<file path="config.mk">
export PLATFORM = asap7
export DESIGN_NAME = counter_mod_n_flat
export DESIGN_NICKNAME = d
export VERILOG_FILES = /design/src/rtl/counter_mod_n_if.sv /design/src/rtl/counter_mod_n.sv /design/src/flat_wrapper.sv
export SDC_FILE = /design/constraint.sdc
export NUM_CORES = 1
export LEC_CHECK = 0
export BUFFER_PORTS_ARGS = -buffer_cell BUFx2_ASAP7_75t_R
export CAP_MARGIN = 20
export CORE_ASPECT_RATIO = 1.1
export CORE_MARGIN = 0.75
export CORE_UTILIZATION = 41
export CORNER = TC
export DETAILED_ROUTE_END_ITERATION = 12
export PLACE_DENSITY = 0.71
export SKIP_CTS_REPAIR_TIMING = 1
export SLEW_MARGIN = 5
export SYNTH_ARGS = -nofsm -noshare
export SYNTH_HDL_FRONTEND = slang
export SYNTH_SLANG_ARGS = --single-unit
</file>
<file path="constraint.sdc">
# times in ps, capacitances in fF
create_clock -name CLK -period 260 [get_ports CLK]
set_clock_uncertainty 5 [all_clocks]
set_input_delay 13 -clock CLK [delete_from_list [all_inputs] [get_ports CLK]]
set_output_delay 13 -clock CLK [all_outputs]
set_load 3 [all_outputs]
</file>
<file path="src/rtl/counter_mod_n_if.sv">
// Control and status bundle for counter_mod_n: the driver side issues enable/direction/load,
// the counter side returns the count, terminal count, wrap pulse and one-hot decode.
interface counter_mod_n_if #(
  parameter int WIDTH   = 4,
  parameter int MODULUS = 10
);
  logic               E;
  logic               UP;
  logic               LD;
  logic [WIDTH-1:0]   D;
  logic [WIDTH-1:0]   Q;
  logic               TC;
  logic               WRAP;
  logic [MODULUS-1:0] S;

  modport master (
    output E, UP, LD, D,
    input  Q, TC, WRAP, S
  );

  modport slave (
    input  E, UP, LD, D,
    output Q, TC, WRAP, S
  );
endinterface

</file>
<file path="src/rtl/counter_mod_n.sv">
// Modulo-N up/down counter with clamped parallel load, combinational TC and registered WRAP pulse.
// Define COUNTER_DECODE_EN to build the registered one-hot state decode on S; otherwise S is tied low.
module counter_mod_n #(
  parameter int WIDTH   = 4,
  parameter int MODULUS = 10
) (
  input  logic           CLK,
  input  logic           CLRN,
  counter_mod_n_if.slave bus
);
  localparam logic [WIDTH:0]   LP_MOD    = (WIDTH+1)'(MODULUS);
  localparam logic [WIDTH-1:0] LP_LAST_Q = WIDTH'(MODULUS - 1);

  logic [WIDTH-1:0] r_q;
  logic             r_wrap;

  logic [WIDTH:0]   w_up_ext;
  logic [WIDTH-1:0] w_up_val;
  logic [WIDTH-1:0] w_dn_val;
  logic [WIDTH-1:0] w_ld_val;
  logic             w_at_top;
  logic             w_at_zero;
  logic             w_tc;
  logic [WIDTH-1:0] w_q_nxt;
  logic             w_wrap_nxt;

  // Increment is formed one bit wider so MODULUS = 2^WIDTH still compares cleanly.
  assign w_up_ext  = {1'b0, r_q} + 1'b1;
  assign w_up_val  = (w_up_ext == LP_MOD) ? '0 : w_up_ext[WIDTH-1:0];
  assign w_at_zero = (r_q == '0);
  assign w_at_top  = (r_q == LP_LAST_Q);
  assign w_dn_val  = w_at_zero ? LP_LAST_Q : (r_q - 1'b1);
  assign w_ld_val  = ({1'b0, bus.D} < LP_MOD) ? bus.D : LP_LAST_Q;

  assign w_tc      = bus.E & (bus.UP ? w_at_top : w_at_zero);

  always_comb begin
    w_q_nxt    = r_q;
    w_wrap_nxt = 1'b0;
    if (bus.LD) begin
      w_q_nxt = w_ld_val;
    end else if (bus.E) begin
      w_q_nxt    = bus.UP ? w_up_val : w_dn_val;
      w_wrap_nxt = w_tc;
    end
  end

`ifdef COUNTER_DECODE_EN
  localparam logic [MODULUS-1:0] LP_ONE = {{(MODULUS-1){1'b0}}, 1'b1};

  logic [MODULUS-1:0] r_s;
  logic [MODULUS-1:0] w_s_nxt;

  // Decode is taken from the next count so S lines up with Q in the same cycle.
  assign w_s_nxt = LP_ONE << w_q_nxt;

  always_ff @(posedge CLK) begin
    if (!CLRN) begin
      r_q    <= '0;
      r_wrap <= 1'b0;
      r_s    <= LP_ONE;
    end else begin
      r_q    <= w_q_nxt;
      r_wrap <= w_wrap_nxt;
      r_s    <= w_s_nxt;
    end
  end

  assign bus.S = r_s;
`else
  always_ff @(posedge CLK) begin
    if (!CLRN) begin
      r_q    <= '0;
      r_wrap <= 1'b0;
    end else begin
      r_q    <= w_q_nxt;
      r_wrap <= w_wrap_nxt;
    end
  end

  assign bus.S = '0;
`endif

  assign bus.Q    = r_q;
  assign bus.TC   = w_tc;
  assign bus.WRAP = r_wrap;
endmodule

</file>
<file path="src/flat_wrapper.sv">
// flat-port wrapper written by rule: the top's interface ports become plain ports
module counter_mod_n_flat 
#(
  parameter int WIDTH   = 4,
  parameter int MODULUS = 10
)
  (CLK, CLRN, bus_E, bus_UP, bus_LD, bus_D, bus_Q, bus_TC, bus_WRAP, bus_S);
  counter_mod_n_if #(.WIDTH(WIDTH), .MODULUS(MODULUS)) bus_i ();
  input  logic CLK;
  input  logic CLRN;
  input wire logic [$bits(bus_i.E)-1:0] bus_E;
  input wire logic [$bits(bus_i.UP)-1:0] bus_UP;
  input wire logic [$bits(bus_i.LD)-1:0] bus_LD;
  input wire logic [$bits(bus_i.D)-1:0] bus_D;
  output wire logic [$bits(bus_i.Q)-1:0] bus_Q;
  output wire logic [$bits(bus_i.TC)-1:0] bus_TC;
  output wire logic [$bits(bus_i.WRAP)-1:0] bus_WRAP;
  output wire logic [$bits(bus_i.S)-1:0] bus_S;
  assign bus_i.E = bus_E;
  assign bus_i.UP = bus_UP;
  assign bus_i.LD = bus_LD;
  assign bus_i.D = bus_D;
  assign bus_Q = bus_i.Q;
  assign bus_TC = bus_i.TC;
  assign bus_WRAP = bus_i.WRAP;
  assign bus_S = bus_i.S;
  counter_mod_n #(.WIDTH(WIDTH), .MODULUS(MODULUS)) u_core (.CLK(CLK), .CLRN(CLRN), .bus(bus_i));
endmodule
</file>
==> reports/results.ini, run 1 <==
[power]
p_leak_nw=6.906
power_per_cell_area_mw_per_mm2=9167
irDropWorstVdd_v=0.001671

[floorplanning]
core_um2=17.73
die_w_um=5.631
start_util_pct=43.42
die-area_um2=34.03
ioPinCount=25
rows=16
die_y_um=6.044

[sta]
hold_slack_ps=3.725
setup_viol=0
finalCriticalPeriod_ps=244.9
slew_headroom_pct=67.24
layout_setup_ws_ps=15.08
period_share_pct=94.20
rsz0062_at_grt=false
hold_viol_final=0
drv_slew=0
fmax_mhz=4083
setup-tns-final_ps=0
tightestPinTransition_ps=104.8

[setup_path]
end_kind=output pin
critical_path_arrival_ps=227
crit_type=reg2out
r2r_setup_slack_ps=34
path_max_fanout=8
required_ps=242
cp-start-kind=register

[placement]
dp_hpwl_um=114.4
pre_cts_ws_ps=30.20
io_buffers=14
gp_congestion=0.5019

[synthesis]
netlist_area_um2=7.698
synth_fa_ha_area_share_pct=0
ys_types=27
synth_comb_area_leader=compound AO/OA/AOI/OAI gates
ys_seq_area_share_pct=18.94
yosysWarnings=1
synth-simple-area-share_pct=22.73
syn_inst=68
avgSynthCellArea_um2=0.1132
synth_xor_area_share_pct=6.439
ys_ff_latch=5
synth-compound-area-share_pct=28.03

[detailed_routing]
detail_route.wl_per_cell_um=1.278
vias=608
drtPass1Iterations=2
drc=0
wirelength_um=147
drt_iter0_drc=11
viasPerCell=5.287
ant_nets=0

[layout]
final_cell_mix=BUFx2 (19), TIELOx1 (10)
nets=93
drive_above_1_share_pct=46.99
diodes=0
mostFrequentLayoutCell=BUFx2
area_growth_syn_to_layout_pct=18.94

[cts]
cts_root_buf=BUFx2
clk_pin_slew_ps=13
clockBufferDepth=2
ctsHtreeMaxLevel=1
insertion_delay_ps=37
cts_buffers=3
clock-sinks=5
cts_tree=built

[grt]
grt_pass1_wl_um=242
grt_overflow=0
grt_usage_pct=6.068
first_global_vias=579
grt_max_degree=12

[worst_hold_path]
holdCritPathClass=in2reg

[run_status]
outcome=finished clean

[job]
cap_violations=0

==> critical path, stage by stage, from the launching register on <==
cell and delay [ps]:
DFFHQNx1 95, INVx8 17, AND3x1 20, OA211x2 32, BUFx2 25
==> metrics by stage <==
| step | util [%] | total power, mW | cells | instance area (um^2) |
|---|---|---|---|---|
| 4_1_cts | 51.23 | 0.08389 | 114 | 9.083 |
| 6_report | 51.64 | 0.08393 | 115 | 9.156 |
| 2_1_floorplan | - | 0.05688 | 77 | 8.092 |
| 5_1_grt | 51.64 | 0.08786 | 115 | 9.156 |
| 3_3_place_gp | 49.59 | 0.05820 | 110 | 8.792 |
| 3_5_place_dp | 49.59 | 0.05829 | 110 | 8.792 |
==> synthesized netlist by cell type <==
master	number	area share, %
BUFx2	10	9.5
AND3x1	5	5.7
DFFHQNx1	5	19
INVx1	5	2.8
OA211x2	5	7.6
AO21x1	4	4.5
AND2x2	3	3.4
INVx2	3	2.3
NOR2x1	3	3.4
OA21x2	3	4.0
AND4x1	2	2.7
AOI21x1	2	3.0
OA31x2	2	5.7
OR3x1	2	2.3
OR4x1	2	2.7
AND4x2	1	1.5
AO22x1	1	1.7
AO32x1	1	1.5
BUFx12f	1	3.4
BUFx4f	1	1.5
BUFx6f	1	1.9
INVx8	1	1.9
NAND2x1	1	1.1
TIELOx1	1	0.57
XNOR2x1	1	2.3
XNOR2x2	1	2.1
XOR2x2	1	2.1
==> report_power, final <==
group,total [mW],internal (mW),switching (mW)
Clock,0.0258,0.0154,0.0104
Sequential,0.0285,0.0249,0.00357
Combinational,0.0296,0.0140,0.0156
Total,0.0839,0.0544,0.0295
==> layout make-up <==
class / instances / area (um^2)
clock buffer: 4 / 0.2916
fill: 109 / 8.573
inverter: 9 / 0.5395
multi-input combinational: 40 / 4.403
sequential: 5 / 1.458
tap: 32 / 0.9331
tie: 10 / 0.4374
timing repair buffer: 15 / 1.094
==> logic make-up (layout without fill, tap and decap cells) <==
family,Yosys count,count (layout)
other cells,1,10
buf+inv,22,28
xor+xnor,3,3
simple gates,19,19
flops,5,5
compound gates,18,18
==> metal layers <==
metal	routed length (um)	vias up	track usage (%)
M6	0	0	0
M4	20	16	2.177
M2	53	297	13.11
M1	-	243	-
M3	63	52	10.24
M5	10	0	4.762
M7	0	-	0
==> sequential cells by signal (all words and copies together), names as in the netlist <==
signal	count
u_core.bus.WRAP	1
u_core.bus.Q	4
==> path summary, 6_finish.rpt <==
| path | from | end | depth (start not counted) |
|---|---|---|---|
| max | u_core.bus.Q[0] | bus_TC | 4 |
| min | bus_E | u_core.bus.WRAP | 2 |
| max reg2reg | u_core.bus.Q[0] | u_core.bus.Q[1] | 4 |
| min reg2reg | u_core.bus.Q[2] | u_core.bus.Q[2] | 2 |
No activity file was read; power rests on OpenSTA's default activity.
==> inputs of run 2 (changes only) <==
--- a/config.mk
+++ b/config.mk
@@ -7,7 +7,6 @@
 export LEC_CHECK = 0
 export BUFFER_PORTS_ARGS = -buffer_cell BUFx2_ASAP7_75t_R
 export CAP_MARGIN = 20
-export CORE_ASPECT_RATIO = 1.1
 export CORE_MARGIN = 0.75
 export CORE_UTILIZATION = 41
 export CORNER = TC
==> run 2 against run 1 <==
Critical path depth did not move. Utilization rose by 0.36 points. Sequential power barely moved. Clock power barely moved. Final cell count fell by 1.7%. Wire length fell by 2.0%. Via count fell by 0.66%. Global-route usage fell by 0.64 points. Combinational power barely moved. Total power fell by 0.42%. Design area fell by 0.64%. First-iteration DRC count fell by 9.1%. Critical path type unchanged. Critical endpoint unchanged. Largest cell class unchanged. Largest power group unchanged.
==> reports/results.ini, run 2 (synthesized netlist as in run 1, its figures left out) <==
[floorplanning]
rows=15
die_y_um=5.833
die_w_um=5.833
core_um2=17.50
die-area_um2=34.02
ioPinCount=25
start_util_pct=44.00

[power]
power_per_cell_area_mw_per_mm2=9186
p_leak_nw=6.906
total_power_uw=83.57
irDropWorstVdd_v=0.002857

[grt]
first_global_vias=554
grt_max_degree=12
grt_pass1_wl_um=236
grt_overflow=0
grt_usage_pct=5.426

[detailed_routing]
wl_m3_um=60
routed-wl-m4_um=16
drt_iter0_drc=10
vias=604
wirelength_um=144
ant_nets=0
viasPerCell=5.345
drc=0
drtPass1Iterations=2
detail_route.wl_per_cell_um=1.274
drt-m2-wl_um=59

[worst_hold_path]
min_path_cells=2
whs_endpoint=u_core.bus.WRAP
min_from=bus_E
holdCritPathClass=in2reg

[placement]
dp_hpwl_um=116.5
io_buffers=14
dpl.cell_count=108
pre_cts_ws_ps=30.64
dpl_cell_area_um2=8.733
gp_congestion=0.5026

[job]
cap_violations=0

[setup_path]
path_max_fanout=8
r2r-start=u_core.bus.Q[0]
crit_chain=INVx8, AND3x1, OA211x2, BUFx2
r2r_setup_slack_ps=34
required_ps=242
worst_path_max_delay_cell=DFFHQNx1
cpPeakStageDelay_ps=94
crit_type=reg2out
cp-start-kind=register
r2r-end=u_core.bus.Q[1]
critical_path_arrival_ps=226
r2r_cells=4
end_kind=output pin

[layout]
fin_util_pct=52.00
num-fill-cells=120
drive_above_1_share_pct=46.99
instances_no_fill=113
nets=93
fin_area_um2=9.098
diodes=0
area_growth_syn_to_layout_pct=18.19
largest_register_ff_count=4
final_cell_mix=BUFx2 (19), TIELOx1 (10)
mostFrequentLayoutCell=BUFx2

[cts]
cts_tree=built
insertion_delay_ps=36
clockBufferDepth=2
cts_root_buf=BUFx2
cts_buffers=3
clock-sinks=5
clk_pin_slew_ps=13
ctsHtreeMaxLevel=1

[sta]
tightestPinTransition_ps=103.7
slew_headroom_pct=67.59
layout_setup_ws_ps=15.77
fmax_mhz=4094
setup_viol=0
period_share_pct=93.94
rsz0062_at_grt=false
drv_slew=0
hold_slack_ps=4.030
hold_viol_final=0
finalCriticalPeriod_ps=244.2
setup-tns-final_ps=0

[run_status]
outcome=finished clean

run 2: cell counts in the layout (fill, tap and decap cells not counted):
No cell type changed its count.
run 2: final cells by class:
| cell class | count | area (um^2) | share of cell area (%) |
|---|---|---|---|
| Multi-Input combinational cell | 40 | 4.403 | 48.40 |
| Sequential cell | 5 | 1.458 | 16.03 |
| Timing Repair Buffer | 15 | 1.094 | 12.02 |
| Tap cell | 30 | 0.8748 | 9.615 |
| Inverter | 9 | 0.5395 | 5.929 |
| Tie cell | 10 | 0.4374 | 4.808 |
| Clock buffer | 4 | 0.2916 | 3.205 |
run 2: power by group:
group | total, mW | switching (mW) | internal, mW
combinational | 0.0295 | 0.0155 | 0.0140
clock | 0.0255 | 0.0101 | 0.0154
sequential | 0.0286 | 0.00360 | 0.0250
total | 0.0836 | 0.0292 | 0.0544
run 2: worst max-delay path by stage:
stage | start | to | depth (start not counted)
finish | u_core.bus.Q[0] | bus_TC | 4
global route | u_core.bus.Q[0] | bus_TC | 4
CTS | u_core.bus.Q[0] | bus_TC | 4
detailed placement | u_core.bus.Q[0] | u_core.bus.Q[1] | 4
global placement | u_core.bus.Q[0] | u_core.bus.Q[1] | 4
floorplan | u_core.bus.Q[3] | u_core.bus.WRAP | 5
run 2: worst max-delay path: cells and delay by family (launching register included):
| kind | cells | cell delay, ps |
|---|---|---|
| AO/OA/AOI/OAI | 1 | 32 |
| buffers and inverters | 2 | 43 |
| flip-flops | 1 | 94 |
| AND/OR/NAND/NOR | 1 | 20 |
run 2: per-layer routing:
| layer | vias to the layer above | GRT usage (%) | part of all wire (%) |
|---|---|---|---|
| M1 | 243 | - | - |
| M2 | 311 | 12.57 | 41 |
| M3 | 40 | 8.549 | 42 |
| M4 | 10 | 1.993 | 11 |
| M5 | 0 | 3.891 | 5.6 |
| M6 | 0 | 0 | 0 |
| M7 | - | 0 | 0 |
